**config.mk**
```make
export PLATFORM = ihp-sg13g2
export DESIGN_NAME = fp_int_donusum_p
export DESIGN_NICKNAME = d
export VERILOG_FILES = /design/src/rtl/fp_int_donusum_p.sv
export SDC_FILE = /design/constraint.sdc
export NUM_CORES = 1
export LEC_CHECK = 0
export ABC_AREA = 1
export BUFFER_PORTS_ARGS = -buffer_cell sg13g2_buf_2
export CAP_MARGIN = 40
export CORE_ASPECT_RATIO = 0.9
export CORE_MARGIN = 30
export CORE_UTILIZATION = 32
export CTS_CLUSTER_DIAMETER = 30
export CTS_CLUSTER_SIZE = 4
export DETAILED_ROUTE_END_ITERATION = 10
export SLEW_MARGIN = 30
export SYNTH_ARGS = -nofsm -noshare
export SYNTH_HDL_FRONTEND = slang
export SYNTH_SLANG_ARGS = --single-unit
```
**constraint.sdc**
```tcl
create_clock -name clk_i -period 2.5 [get_ports clk_i]
set_input_delay 0.25 -clock clk_i [delete_from_list [all_inputs] [get_ports clk_i]]
set_output_delay 0.25 -clock clk_i [all_outputs]
set_load 0.005 [all_outputs]
```
**src/rtl/fp_int_donusum_p.sv**
```systemverilog
// rtl/fp_int_donusum_p.sv - iterative FP32 to signed OUT_W-bit integer converter with saturation and flags
// Optional round-to-nearest-even rounding: define FP_INT_RNE_EN (default build truncates toward zero).
module fp_int_donusum_p #(
  parameter int OUT_W = 32
) (
  input  logic             clk_i,
  input  logic             rst_i,
  input  logic             en_i,
  input  logic             in_valid_i,
  output logic             in_ready_o,
  input  logic [31:0]      g1_i,
  output logic             out_valid_o,
  input  logic             out_ready_i,
  output logic [OUT_W-1:0] c_o,
  output logic             ovf_o,
  output logic             nan_o
);

  typedef enum logic [2:0] {S_IDLE, S_UNPACK, S_SHIFT, S_ROUND, S_SIGN, S_DONE} state_t;

  localparam logic signed [8:0] OUT_W_S = 9'(OUT_W);
  localparam logic [32:0]       LIM     = 33'd1 << (OUT_W - 1);
  localparam logic [OUT_W-1:0]  MAX_C   = {1'b0, {(OUT_W-1){1'b1}}};
  localparam logic [OUT_W-1:0]  MIN_C   = {1'b1, {(OUT_W-1){1'b0}}};

  state_t              state_q, state_d;
  logic                in_ready_q, in_ready_d;
  logic                out_valid_q, out_valid_d;
  logic [OUT_W-1:0]    c_q, c_d;
  logic                ovf_q, ovf_d, nan_q, nan_d;
  logic [31:0]         op_q, op_d;
  logic signed [8:0]   e_q, e_d;
  logic [23:0]         mant_q, mant_d;
  logic                zero_q, zero_d, special_q, special_d;
  logic [32:0]         mag_q, mag_d;
  logic                ovfp_q, ovfp_d, isnan_q, isnan_d;
  logic [3:0]          lsh;
  logic [4:0]          rsh;
`ifdef FP_INT_RNE_EN
  logic                guard_q, guard_d, sticky_q, sticky_d;
  logic [23:0]         low;
`endif

  always_comb begin
    state_d     = state_q;
    in_ready_d  = in_ready_q;
    out_valid_d = out_valid_q;
    c_d         = c_q;
    ovf_d       = ovf_q;
    nan_d       = nan_q;
    op_d        = op_q;
    e_d         = e_q;
    mant_d      = mant_q;
    zero_d      = zero_q;
    special_d   = special_q;
    mag_d       = mag_q;
    ovfp_d      = ovfp_q;
    isnan_d     = isnan_q;
    lsh         = 4'(e_q - 9'sd23);
    // Shift amounts past 25 only feed sticky bits, so clamp to keep the shifter narrow.
    rsh         = (e_q < -9'sd2) ? 5'd25 : 5'(9'sd23 - e_q);
`ifdef FP_INT_RNE_EN
    guard_d     = guard_q;
    sticky_d    = sticky_q;
    low         = 24'({mant_q, 24'b0} >> rsh);
`endif
    case (state_q)
      S_IDLE: begin
        if (!in_ready_q) begin
          in_ready_d = 1'b1;
        end else if (in_valid_i) begin
          op_d       = g1_i;
          in_ready_d = 1'b0;
          ovf_d      = 1'b0;
          nan_d      = 1'b0;
          ovfp_d     = 1'b0;
          isnan_d    = 1'b0;
          state_d    = S_UNPACK;
        end
      end
      S_UNPACK: begin
        e_d       = $signed({1'b0, op_q[30:23]}) - 9'sd127;
        mant_d    = {op_q[30:23] != 8'd0, op_q[22:0]};
        zero_d    = op_q[30:23] == 8'd0;
        special_d = op_q[30:23] == 8'hFF;
        state_d   = S_SHIFT;
      end
      S_SHIFT: begin
        mag_d = 33'd0;
`ifdef FP_INT_RNE_EN
        guard_d  = 1'b0;
        sticky_d = 1'b0;
`endif
        if (zero_q) begin
          mag_d = 33'd0;
        end else if (special_q) begin
          if (op_q[22:0] != 23'd0) isnan_d = 1'b1;
          else                     ovfp_d  = 1'b1;
        end else if (e_q >= OUT_W_S) begin
          ovfp_d = 1'b1;
        end else if (e_q > 9'sd23) begin
          mag_d = {1'b0, 32'(mant_q) << lsh};
        end else begin
          mag_d = {9'b0, mant_q >> rsh};
`ifdef FP_INT_RNE_EN
          guard_d  = low[23];
          sticky_d = |low[22:0];
`endif
        end
        state_d = S_ROUND;
      end
      S_ROUND: begin
`ifdef FP_INT_RNE_EN
        if (guard_q & (sticky_q | mag_q[0])) mag_d = mag_q + 33'd1;
`endif
        state_d = S_SIGN;
      end
      S_SIGN: begin
        if (isnan_q) begin
          c_d   = '0;
          nan_d = 1'b1;
        end else if (ovfp_q) begin
          c_d   = op_q[31] ? MIN_C : MAX_C;
          ovf_d = 1'b1;
        end else if (op_q[31]) begin
          // The negative side reaches one further than the positive side.
          if (mag_q > LIM) begin
            c_d   = MIN_C;
            ovf_d = 1'b1;
          end else begin
            c_d = OUT_W'(~mag_q + 33'd1);
          end
        end else if (mag_q >= LIM) begin
          c_d   = MAX_C;
          ovf_d = 1'b1;
        end else begin
          c_d = OUT_W'(mag_q);
        end
        out_valid_d = 1'b1;
        state_d     = S_DONE;
      end
      S_DONE: begin
        if (out_ready_i) begin
          out_valid_d = 1'b0;
          in_ready_d  = 1'b1;
          state_d     = S_IDLE;
        end
      end
      default: state_d = S_IDLE;
    endcase
  end

  always_ff @(posedge clk_i or negedge rst_i) begin
    if (!rst_i) begin
      state_q     <= S_IDLE;
      in_ready_q  <= 1'b0;
      out_valid_q <= 1'b0;
      c_q         <= '0;
      ovf_q       <= 1'b0;
      nan_q       <= 1'b0;
      op_q        <= '0;
      e_q         <= '0;
      mant_q      <= '0;
      zero_q      <= 1'b0;
      special_q   <= 1'b0;
      mag_q       <= '0;
      ovfp_q      <= 1'b0;
      isnan_q     <= 1'b0;
`ifdef FP_INT_RNE_EN
      guard_q     <= 1'b0;
      sticky_q    <= 1'b0;
`endif
    end else if (en_i) begin
      state_q     <= state_d;
      in_ready_q  <= in_ready_d;
      out_valid_q <= out_valid_d;
      c_q         <= c_d;
      ovf_q       <= ovf_d;
      nan_q       <= nan_d;
      op_q        <= op_d;
      e_q         <= e_d;
      mant_q      <= mant_d;
      zero_q      <= zero_d;
      special_q   <= special_d;
      mag_q       <= mag_d;
      ovfp_q      <= ovfp_d;
      isnan_q     <= isnan_d;
`ifdef FP_INT_RNE_EN
      guard_q     <= guard_d;
      sticky_q    <= sticky_d;
`endif
    end
  end

  assign in_ready_o  = in_ready_q;
  assign out_valid_o = out_valid_q;
  assign c_o         = c_q;
  assign ovf_o       = ovf_q;
  assign nan_o       = nan_q;

endmodule

```
---- After elaboration in Yosys (flattened, before gate mapping) ----
Index checks and enable logic that the tools add are counted.
W data, S select, Z words.
word-level totals
  output and inout port bits .............. 36
  bits in registers ....................... 140
  word-level logic and storage cells ...... 103
cells by class
  order comparisons ....................... 5
  multiplexer cells ....................... 40
  shifts and indexed selects .............. 2
  add/sub/neg operators ................... 4
  eq/ne operators ......................... 18
  reductions and logical operators ........ 19
  bitwise operators ....................... 1
operators with widths
  kind                     number
  $mux W32                 10
  $add A32 B1 Y32 const B  1
  $ge A32 B32 Y1 const B   1
  $gt A32 B32 Y1 const B   1
  $not A32 Y32             1
  $shl A24 B4 Y32          1
  $shr A24 B5 Y24          1
  $reduce_bool A23 Y1      1
  $reduce_and A7 Y1        3
  $mux W1                  19
  $pmux W3 S6              1
  $ne A2 B2 Y1 const B     8
  $pmux W1 S2              6
  $ge A9 B7 Y1 const B     1
  $gt A9 B6 Y1 const B     1
  $lt A9 B2 Y1 const B     1
  $mux W3                  3
  $sub A8 B7 Y9 const B    1
  $eq A8 B8 Y1 const B     1
  $logic_not A8 Y1         1
  $ne A4 B4 Y1 const B     2
  $reduce_and A4 Y1        2
  $reduce_bool A2 Y1       4
  $reduce_bool A8 Y1       1
  other kinds (11)         17

---- Longest topological paths before layout ----
Gate-level depths: netlist of run 1.
  depth after elaboration ................. 7
  mapped depth ............................ 18
  depth with buffers taken out ............ 17

---- Worst setup path after synthesis of run 1 ----
OpenSTA, ideal clock, no wires.
  path type ............................... register to register
  from .................................... reg mag_q[0]
  to ...................................... reg c_q[10] (netlist: c_o[10])
  cell stages (with the launch flop) ...... 19
  arrival time ............................ 2255 ps
  slack ................................... 128 ps
  period minus slack after synthesis ...... 2372 ps
  setup time .............................. 117 ps
  data required time ...................... 2383 ps
  cell sequence ........................... dfrbpq_1 nor2_2 nand4_1 nor3_2 nand4_1 nor3_2 nand4_1 nor3_2 nand4_1 buf_4 nor3_2 nand4_1 nand2_2 buf_8 buf_16 nand2_2 nand2_2 nand2_2 nand2_2
on the way
  longest elaborated chain between the ends .. 6
  elaborated cells on any way between the ends .. 9
  classes of those cells .................. 1 x add/sub; 2 x order compare; 5 x mux; 1 x bitwise
ends and longest elaborated chain
  what                      line  text
  start: declaration        35    logic [32:0] mag_q, mag_d;
  start signal: assignment  185   mag_q <= mag_d;
  $not A32 Y32              131   c_d = OUT_W'(~mag_q + 33'd1);
  $add A32 B1 Y32           131
  $mux W32                  127   if (mag_q > LIM) begin
  $mux W32 (*)              125   end else if (op_q[31]) begin
  $mux W32 (*)              122   end else if (ovfp_q) begin
  $mux W32 (*)              119   if (isnan_q) begin
  end signal: assignment    158   c_q <= '0;
  end signal: assignment    177   c_q <= c_d;
  end: declaration          29    logic [OUT_W-1:0] c_q, c_d;
Every way passes the cells marked *; elsewhere a longest branch is shown, timed or not.
A chain may end at the register's enable or synchronous reset.

---- Worst setup path in the final report of run 1 ----
  from .................................... reg mag_q[0]
  to ...................................... reg c_q[24] (netlist: c_o[24])
The elaborated chain is that of the path after synthesis.

==> summary.md, run 1 <==
| Metric | Value |
|---|---|
| Distinct cells, synth | `32` |
| Worst VDD drop | `0.02207 V` |
| Post-Layout Cell Count | `1492` |
| GPL Wtd Cong | `0.4923` |
| Placement Cell Area | `0.01757 mm^2` |
| Worst slew pin tran | `0.5244 ns` |
| Post-DR wirelength/cell | `24.44 um` |
| Clk slew on worst S/H paths | `0.03 ns` |
| Final Power | `0.01371 W` |
| Site Rows | `57` |
| Dpl cells | `1416` |
| Hold Crit Class | `primary input to flip-flop` |
| Max Cap Violations | `0` |
| Initial Util | `32.35%` |
| Clock Skew | `0.01041 ns` |
| TritonCTS clock tree | `built` |
| Leak | `2123 nW` |
| Vias per std cell | `5.973` |
| Final period util | `90.19%` |
| Tapcells | `0` |
| Syn avg cell area | `13.05 um^2` |
| Final count of negative-setup-slack endpoints | `0` |
| Cell Area, Synth | `0.01679 mm^2` |
| Synth area leader | `dfrbpq_1` |
| Post-DP HPWL | `29.17 mm` |
| Metal2 GRT Util | `13.42%` |
| Num CTS Buffers | `49` |
| Worst-skew pair later-pin latency | `0.38 ns` |
| Gr usage total | `5.753%` |
| Metal4 global-route usage | `0%` |
| Max-fanout violation count | `1` |
| Setup WS post-layout | `0.2453 ns` |
| Highest clock rate | `443.5 MHz` |
| Dpl ws | `0.2009 ns` |
| Final hold vios | `0` |
| Metal3 usage | `9.900%` |
| Post-DRT Antenna Nets | `0` |
| Filler cells | `3428` |
| Layer with the highest usage | `Metal2` |
| Sequential area share after synthesis | `40.84%` |
| Clock Path Buffers | `3` |
| NumNets Final | `1519` |
| Fin util | `37.30%` |
| # clock sinks | `140` |
| Min Tclk post-route | `2.255 ns` |
| CP Data Required Time | `2.75 ns` |
| Critical Path AT | `2.51 ns` |
| Slew Limit Fails | `0` |
| Antenna Cells | `0` |
| Initial antenna violation count | `0` |
| Clock tree root buffer cell | `buf_8` |
| Status | `finished, violations left` |
| Pin count of the biggest net entering global routing | `17` |
| Failing checks | `fanout limit` |
| H-tree levels | `5` |
| Synth Register Bits | `140` |
| Area grow syn2layout | `15.30%` |
| CP Capture Type | `flip-flop` |
| Vias in the first global route | `8869` |
| Warnings, synthesis | `1` |
| Die Ht | `277.3 um` |
| Port Buffers | `72` |
| Die width | `301.5 um` |
| Post-Route WL | `36.47 mm` |
| First-pass GRT wire length | `56.89 mm` |
| DRC | `0` |
| CP Class | `flip-flop to flip-flop` |
| Die area | `0.08361 mm^2` |
| Top-area cell type share of the netlist area | `40.84%` |
| Crit path launch type | `flip-flop` |
| First drt pass iteration count | `4` |
| DRT iter0 DRCs | `474` |
| Power per standard cell area | `708.1 mW/mm^2` |
| Cells after Synth | `1287` |
| Vias post-DR | `8912` |
| CP max FO | `6` |
| Max-slew headroom | `79.09%` |
| Core ar. | `0.05192 mm^2` |
| Ys flop type | `dfrbpq_1` |
| Share of cells above drive strength 1 | `15.48%` |
| Top cells by area, synth | `dfrbpq_1 (41%), nand2_1 (12%), o21ai_1 (12%), nand2_2 (5.3%), a21oi_1 (4.8%)` |
| Final instance area | `0.01936 mm^2` |
| Post-synth net total | `1324` |
| Remaining Overflow, GRT | `0` |
| I/O pins | `73` |
layout make-up:
| class | count | area [um^2] | area share (%) |
|---|---|---|---|
| sequential | 140 | 6864 | 35.45 |
| inverter | 141 | 787.5 | 4.067 |
| clock buffer | 49 | 1504 | 7.768 |
| clock inverter | 12 | 65.32 | 0.3373 |
| multi-input combinational | 931 | 8306 | 42.90 |
| timing repair buffer | 219 | 1836 | 9.483 |
layout by cell type (no fill, tap or decap):
master / n
and3_1: 1
a22oi_1: 16
xor2_1: 3
nor2_1: 88
buf_4: 1
inv_8: 1
dfrbpq_1: 137
nor2b_2: 1
inv_1: 148
a21oi_1: 88
buf_2: 76
dfrbpq_2: 3
nand2_2: 84
nor2_2: 3
nor3_1: 10
o21ai_1: 226
nand4_1: 13
nor4_1: 6
buf_8: 37
xnor2_1: 17
and2_1: 7
nand2_1: 283
inv_2: 4
mux2_1: 10
nor2b_1: 7
a21o_1: 10
nand3_1: 24
dlygate4sd3_1: 4
nor3_2: 5
a221oi_1: 4
nand2b_1: 22
buf_16: 16
buf_1: 134
nand3b_1: 3
cell families after synthesis:
group | synth area share [%]
DFF | 40.84
muxes | 1.080
AOI/OAI and AO/OA | 19.10
xor gates and xnor gates | 1.729
buffers and inverters | 9.810
and+or+nand+nor | 27.44
worst paths after layout:
check | end | slack [ns] | startpoint | cells past startpoint
max | c_o[24] | 0.25 | mag_q[0] | 16
min | op_q[13] | 0.04 | g1_i[13] | 3
max reg2reg | c_o[24] | 0.25 | mag_q[0] | 16
min reg2reg | c_o[8] | 0.29 | c_o[8] | 2
max in group asynchronous | mag_q[23] | 1.60 | rst_i | 4
min in group asynchronous | mant_q[17] | 0.15 | rst_i | 1
synth_stat cells, types with 4 or more instances:
master / number
nand2_1: 286
o21ai_1: 226
dfrbpq_1: 140
inv_1: 136
nor2_1: 89
a21oi_1: 88
nand2_2: 81
buf_1: 55
nand3_1: 24
nand2b_1: 22
xnor2_1: 17
a22oi_1: 16
nand4_1: 13
buf_8: 12
a21o_1: 10
mux2_1: 10
nor3_1: 10
nor2b_1: 8
and2_1: 7
nor4_1: 6
nor3_2: 5
a221oi_1: 4
dlygate4sd2_1: 4
inv_2: 4
state kept, by name, summed over array words and instances, names as in the netlist:
register	flops
op_q	32
ovf_o	1
state_q	3
nan_o	1
isnan_q	1
out_valid_o	1
in_ready_o	1
special_q	1
e_q	9
ovfp_q	1
c_o	32
mag_q	32
zero_q	1
mant_q	24
power by group:
part           internal (W)  switching, W
Sequential          0.00432      0.000448
Clock               0.00191      0.000832
Combinational       0.00229       0.00391
timing repair:
item | in CTS | in global routing
gates resized for setup | 0 | 20
hold buffers | 1 | 3
setup endpoints to repair | 0 | 29
setup buffers | 0 | 11
hold endpoints to repair | 1 | 3
stage by stage:
stage	hold slack (ns)	TNS [ns]
2_1_floorplan	0.2679	0
3_3_place_gp	0.2807	0
3_5_place_dp	0.2850	0
4_1_cts	0.003807	0
5_1_grt	0.00008871	-0.1202
6_report	0.03994	0
worst max-delay path: stages (launching register included):
cell and delay, ns:
dfrbpq_2 0.19, nor2_2 0.06, nand4_1 0.15, nor3_2 0.13, nand4_1 0.18, nor3_2 0.16
nand4_1 0.18, nor3_2 0.15, nand4_1 0.18, nor3_2 0.13, nand4_1 0.16, nand2_2 0.16
buf_2 0.15, nand2_2 0.06, nand2_2 0.03, nand2_2 0.04, nand2_2 0.03
routing by layer:
layer / part of all wire (%) / wire length (um)
Metal2: 50 / 18150
Metal3: 48 / 17320
Metal4: 2.5 / 904
Metal5: 0.22 / 81
Power figures use the tool's default switching activity.
==> inputs of run 2 (changes only) <==
PLACE_DENSITY = 0.59   (was default)
==> summary.md, run 2 (synthesis results as in run 1) <==
| Metric | Value |
|---|---|
| First-pass GRT wire length | `57.26 mm (was 56.89 mm)` |
| Pin count of the biggest net entering global routing | `17 (unchanged)` |
| First drt pass iteration count | `4 (unchanged)` |
| Initial antenna violation count | `0 (unchanged)` |
| H-tree levels | `5 (unchanged)` |
| Max-fanout violation count | `1 (unchanged)` |
| Slew Limit Fails | `0 (unchanged)` |
| CP Class | `flip-flop to flip-flop (unchanged)` |
| Gr usage total | `5.820% (was 5.753%)` |
| DRT iter0 DRCs | `461 (was 474)` |
| I/O pins | `73 (unchanged)` |
| CP Capture Type | `flip-flop (unchanged)` |
| Leak | `2117 nW (was 2123 nW)` |
| Die width | `301.5 um (unchanged)` |
| Final hold vios | `0 (unchanged)` |
| Worst slew pin tran | `0.4129 ns (was 0.5244 ns)` |
| Hold Crit Class | `primary input to flip-flop (unchanged)` |
| Hold WS | `0.04294 ns (was 0.03994 ns)` |
| Final count of negative-setup-slack endpoints | `0 (unchanged)` |
| CP Data Required Time | `2.76 ns (was 2.75 ns)` |
| Site Rows | `57 (unchanged)` |
| Gate power share | `45.5% (was 45.2%)` |
| Clock Skew | `0.01119 ns (was 0.01041 ns)` |
| Failing checks | `fanout limit (unchanged)` |
| Area grow syn2layout | `17.36% (was 15.30%)` |
| NumNets Final | `1534 (was 1519)` |
| Register area | `0.006862 mm^2 (was 0.006864 mm^2)` |
| Core ar. | `0.05192 mm^2 (unchanged)` |
| P_sw | `0.005230 W (was 0.005191 W)` |
| Clock tree root buffer cell | `buf_8 (unchanged)` |
| CP max FO | `8 (was 6)` |
| Post-DRT Antenna Nets | `0 (unchanged)` |
| Most common cell after layout, fill and taps aside | `nand2_1 (unchanged)` |
| Status | `finished, violations left (unchanged)` |
| Num CTS Buffers | `49 (unchanged)` |
| Tapcells | `0 (unchanged)` |
| Share of cells above drive strength 1 | `16.39% (was 15.48%)` |
| Highest clock rate | `429.4 MHz (was 443.5 MHz)` |
| Initial Util | `32.35% (unchanged)` |
| Remaining Overflow, GRT | `0 (unchanged)` |
| Clock Path Buffers | `3 (unchanged)` |
| Vias in the first global route | `9045 (was 8869)` |
| Max-slew headroom | `83.53% (was 79.09%)` |
| Final period util | `93.16% (was 90.19%)` |
| Max Cap Violations | `0 (unchanged)` |
| Worst-skew pair later-pin latency | `0.38 ns (about the same)` |
| # clock sinks | `140 (unchanged)` |
| Clk slew on worst S/H paths | `0.03 ns (about the same)` |
| Post-Route WL | `36.75 mm (was 36.47 mm)` |
| Antenna Cells | `0 (unchanged)` |
| Clock power share | `20.0% (about the same)` |
| Post-DR wirelength/cell | `24.38 um (was 24.44 um)` |
| Dpl ws | `0.1127 ns (was 0.2009 ns)` |
| Flop pwr share | `34.6% (was 34.8%)` |
| Die area | `0.08361 mm^2 (unchanged)` |
| Filler cells | `3368 (was 3428)` |
| Most frequent cells in the layout | `nand2_1 (271), o21ai_1 (226), inv_1 (148) (was nand2_1 (283), o21ai_1 (226), inv_1 (148))` |
| Area of the multi-input gates | `0.008354 mm^2 (was 0.008306 mm^2)` |
| Power per standard cell area | `700.1 mW/mm^2 (was 708.1 mW/mm^2)` |
| Post-DP HPWL | `29.30 mm (was 29.17 mm)` |
| Min Tclk post-route | `2.329 ns (was 2.255 ns)` |
| DRC | `0 (unchanged)` |
| Crit path launch type | `flip-flop (unchanged)` |
| GPL Wtd Cong | `0.5176 (was 0.4923)` |
| Critical Path AT | `2.59 ns (was 2.51 ns)` |
| Final instance area | `0.01971 mm^2 (was 0.01936 mm^2)` |
| P_int | `0.008567 W (was 0.008518 W)` |
| Vias post-DR | `8805 (was 8912)` |
| Setup WS post-layout | `0.1710 ns (was 0.2453 ns)` |
| Port Buffers | `72 (unchanged)` |
| TritonCTS clock tree | `built (unchanged)` |
| Worst VDD drop | `0.01174 V (was 0.02207 V)` |
| Switching share of power | `37.90% (was 37.86%)` |
| Vias per std cell | `5.843 (was 5.973)` |
| Placement Cell Area | `0.01753 mm^2 (was 0.01757 mm^2)` |
| Die Ht | `277.3 um (unchanged)` |
## run 2: area by class of cell
| cell class | count | area share (%) |
|---|---|---|
| multi-input cells | 931 | 42.38 |
| flip-flops and latches | 140 | 34.82 |
| repair buffers | 234 | 10.84 |
| clock buffers | 49 | 7.631 |
| inverters | 141 | 3.995 |
| clock inverters | 12 | 0.3314 |
## run 2: worst max-delay path: stages, from the launching register on
cell	delay (ns)
dfrbpq_2	0.19
nor2_2	0.07
nand4_1	0.17
nor3_2	0.15
nand4_1	0.19
nor3_2	0.16
nand4_1	0.20
nor3_2	0.16
nand4_1	0.19
nor3_2	0.14
nand4_1	0.16
nand2_2	0.07
buf_8	0.10
buf_2	0.11
nand2_2	0.06
nand2_2	0.04
nand2_2	0.05
nand2_2	0.03
## run 2: per-layer routing
layer / routed length, um / share of wire (%) / GRT usage (%)
Metal3: 17740 / 48 / 10.39
Metal2: 18150 / 49 / 13.11
Metal5: 0 / 0 / 0
Metal4: 861 / 2.3 / 0
## run 2: final timing paths
kind / slack [ns] / endpoint / cells past startpoint / start
max: 0.17 / c_o[19] / 17 / mag_q[1]
min: 0.04 / op_q[12] / 3 / g1_i[12]
max reg2reg: 0.17 / c_o[19] / 17 / mag_q[1]
min reg2reg: 0.29 / c_o[29] / 2 / c_o[29]
max in group asynchronous: 1.59 / c_o[16] / 4 / rst_i
min in group asynchronous: 0.17 / op_q[6] / 1 / rst_i
## run 2: per-stage QoR
step	setup TNS [ns]	total power, W	instances	util (%)
floorplan	0	0.009159	1287	-
global placement	0	0.01072	1411	33.76
detailed placement	0	0.01075	1411	33.76
CTS	0	0.01358	1494	37.47
global route	-0.1469	0.01482	1507	37.96
finish	0	0.01380	1507	37.96
## run 2: power by group through the flow
stage	registers, W	logic [W]	clock network (W)
after floorplan	0.00463	0.00453	0
after global placement	0.00479	0.00593	0
after detailed placement	0.00480	0.00595	0
after CTS	0.00478	0.00600	0.00280
after global routing	0.00486	0.00706	0.00290
final	0.00477	0.00627	0.00276
## run 2: timing repair
item                                    4_1_cts  5_1_grt
endpoints found under the setup margin        0       28
hold buffers                                 22        0
hold endpoints to repair                     22        0
resized for setup                             0       33
setup buffers                                 0       15
==> inputs of run 3 (changes only) <==
CELL_PAD_IN_SITES_DETAIL_PLACEMENT = 0   (was default)
CELL_PAD_IN_SITES_GLOBAL_PLACEMENT = 1   (was default)
PLACE_DENSITY = 0.7   (was 0.59)
==> summary.md, run 3 (synthesis results as in run 1) <==
| Metric | Value |
|---|---|
| Setup TNS | `0 ns (unchanged)` |
| Post-Layout Cell Count | `1492 (was 1507)` |
| First drt pass iteration count | `5 (was 4)` |
| Post-DP HPWL | `29.93 mm (was 29.30 mm)` |
| Critical Path AT | `2.64 ns (was 2.59 ns)` |
| Post-DR wirelength/cell | `24.80 um (was 24.38 um)` |
| Metal2 WL | `17.98 mm (was 18.15 mm)` |
| Post-DRT Antenna Nets | `0 (unchanged)` |
| Remaining Overflow, GRT | `0 (unchanged)` |
| CP Class | `flip-flop to flip-flop (unchanged)` |
| Clock Path Buffers | `3 (unchanged)` |
| Final count of negative-setup-slack endpoints | `0 (unchanged)` |
| Max-slew headroom | `83.33% (was 83.53%)` |
| Vias in the first global route | `8835 (was 9045)` |
| Site Rows | `57 (unchanged)` |
| Gr usage total | `5.877% (was 5.820%)` |
| Final period util | `95.64% (was 93.16%)` |
| Status | `finished, violations left (unchanged)` |
| Initial Util | `32.35% (unchanged)` |
| Clock tree root buffer cell | `buf_8 (unchanged)` |
| Port Buffers | `72 (unchanged)` |
| Max-fanout violation count | `1 (unchanged)` |
| Slew Limit Fails | `0 (unchanged)` |
| I/O pins | `73 (unchanged)` |
| First-pass GRT wire length | `57.55 mm (was 57.26 mm)` |
| Most frequent cells in the layout | `nand2_1 (286), o21ai_1 (226), inv_1 (148) (was nand2_1 (271), o21ai_1 (226), inv_1 (148))` |
| Num CTS Buffers | `49 (unchanged)` |
| Worst slew pin tran | `0.4180 ns (was 0.4129 ns)` |
| DRT iter0 DRCs | `428 (was 461)` |
| Failing checks | `fanout limit (unchanged)` |
| Routed Metal3 length | `18.21 mm (was 17.74 mm)` |
| Final hold vios | `0 (unchanged)` |
| Max Cap Violations | `0 (unchanged)` |
| Metal4 Routed Length | `815 um (was 861 um)` |
| TritonCTS clock tree | `built (unchanged)` |
| NumNets Final | `1519 (was 1534)` |
| Tapcells | `0 (unchanged)` |
| Most common cell after layout, fill and taps aside | `nand2_1 (unchanged)` |
| Area grow syn2layout | `15.34% (was 17.36%)` |
| Core ar. | `0.05192 mm^2 (unchanged)` |
| Clk slew on worst S/H paths | `0.03 ns (about the same)` |
| Hold Crit Class | `primary input to flip-flop (unchanged)` |
| Die area | `0.08361 mm^2 (unchanged)` |
| Worst-skew pair later-pin latency | `0.37 ns (was 0.38 ns)` |
| Dpl cells | `1413 (was 1411)` |
| Die width | `301.5 um (unchanged)` |
| H-tree levels | `5 (unchanged)` |
| Die Ht | `277.3 um (unchanged)` |
| CP Data Required Time | `2.75 ns (was 2.76 ns)` |
| Clock Skew | `0.009233 ns (was 0.01119 ns)` |
| Antenna Cells | `0 (unchanged)` |
| CP max FO | `7 (was 8)` |
| Highest clock rate | `418.2 MHz (was 429.4 MHz)` |
| GPL Wtd Cong | `0.4946 (was 0.5176)` |
| CP Capture Type | `flip-flop (unchanged)` |
| Hold WS | `0.03814 ns (was 0.04294 ns)` |
| Filler cells | `3456 (was 3368)` |
| Vias per std cell | `5.873 (was 5.843)` |
| Vias post-DR | `8763 (was 8805)` |
| Min Tclk post-route | `2.391 ns (was 2.329 ns)` |
| # clock sinks | `140 (unchanged)` |
| DRC | `0 (unchanged)` |
| Initial antenna violation count | `0 (unchanged)` |
| Pin count of the biggest net entering global routing | `17 (unchanged)` |
| Share of cells above drive strength 1 | `15.68% (was 16.39%)` |
| Crit path launch type | `flip-flop (unchanged)` |
| Post-Route WL | `37.00 mm (was 36.75 mm)` |
## run 3: changes by cell type in the layout (fill, tap and decap cells not counted), moves of 2 or more
cell	previous run	this run
dlygate4sd3_1	22	4
nand2_1	271	286
buf_2	80	82
nand2_2	96	81
## run 3: repair_timing
item,in CTS,in global routing
setup endpoints to repair,0,32
endpoints found under the hold margin,0,4
hold buffers,0,4
resized for setup,0,15
setup buffers,0,14
## run 3: layer usage
metal,track usage (%),part of all wire [%]
Metal4,0,2.2
Metal2,13.20,49
Metal5,0,0
Metal3,10.52,49
## run 3: through the flow
| step | setup slack (ns) | instance area (um^2) | util (%) |
|---|---|---|---|
| after floorplan | 0.1281 | 16790 | - |
| after global placement | 0.2387 | 17550 | 33.81 |
| after detailed placement | 0.06961 | 17550 | 33.81 |
| after CTS | 0.04447 | 19120 | 36.83 |
| after global routing | -0.03579 | 19370 | 37.31 |
| final | 0.1090 | 19370 | 37.31 |
## run 3: final cells by class
cell class	instances	area (um^2)	area share (%)
clock buffer	49	1504	7.765
inverter	141	787.5	4.065
timing repair buffer	219	1854	9.573
clock inverter	12	65.32	0.3372
multi-input combinational	931	8299	42.84
sequential	140	6860	35.42
## run 3: path summary, 6_finish.rpt
check,from,end,slack [ns],depth (start not counted)
min in group asynchronous,rst_i,c_o[3],0.21,1
hold reg to reg,op_q[23],e_q[0],0.29,1
setup / recovery,mag_q[1],c_o[3],0.11,19
hold / removal,g1_i[21],op_q[21],0.04,3
setup reg to reg,mag_q[1],c_o[3],0.11,19
max in group asynchronous,rst_i,mant_q[9],1.62,4
## run 3: worst max-delay path, cell delays in order, from the launching register on
cell	delay [ns]
dfrbpq_2	0.20
nor2_2	0.07
nand4_1	0.11
buf_2	0.11
nor3_2	0.10
nand4_1	0.21
nor3_2	0.17
nand4_1	0.12
buf_2	0.11
nor3_2	0.11
nand4_1	0.21
nor3_2	0.14
nand4_1	0.15
nand2_2	0.08
buf_8	0.09
buf_4	0.10
nand2_1	0.05
nand2_1	0.04
nand2_1	0.06
nand2_1	0.04
Power of run 3 is left out: the tool's default activity adds up to more than one toggle a clock period on the data nets, which glitch-free logic cannot reach.
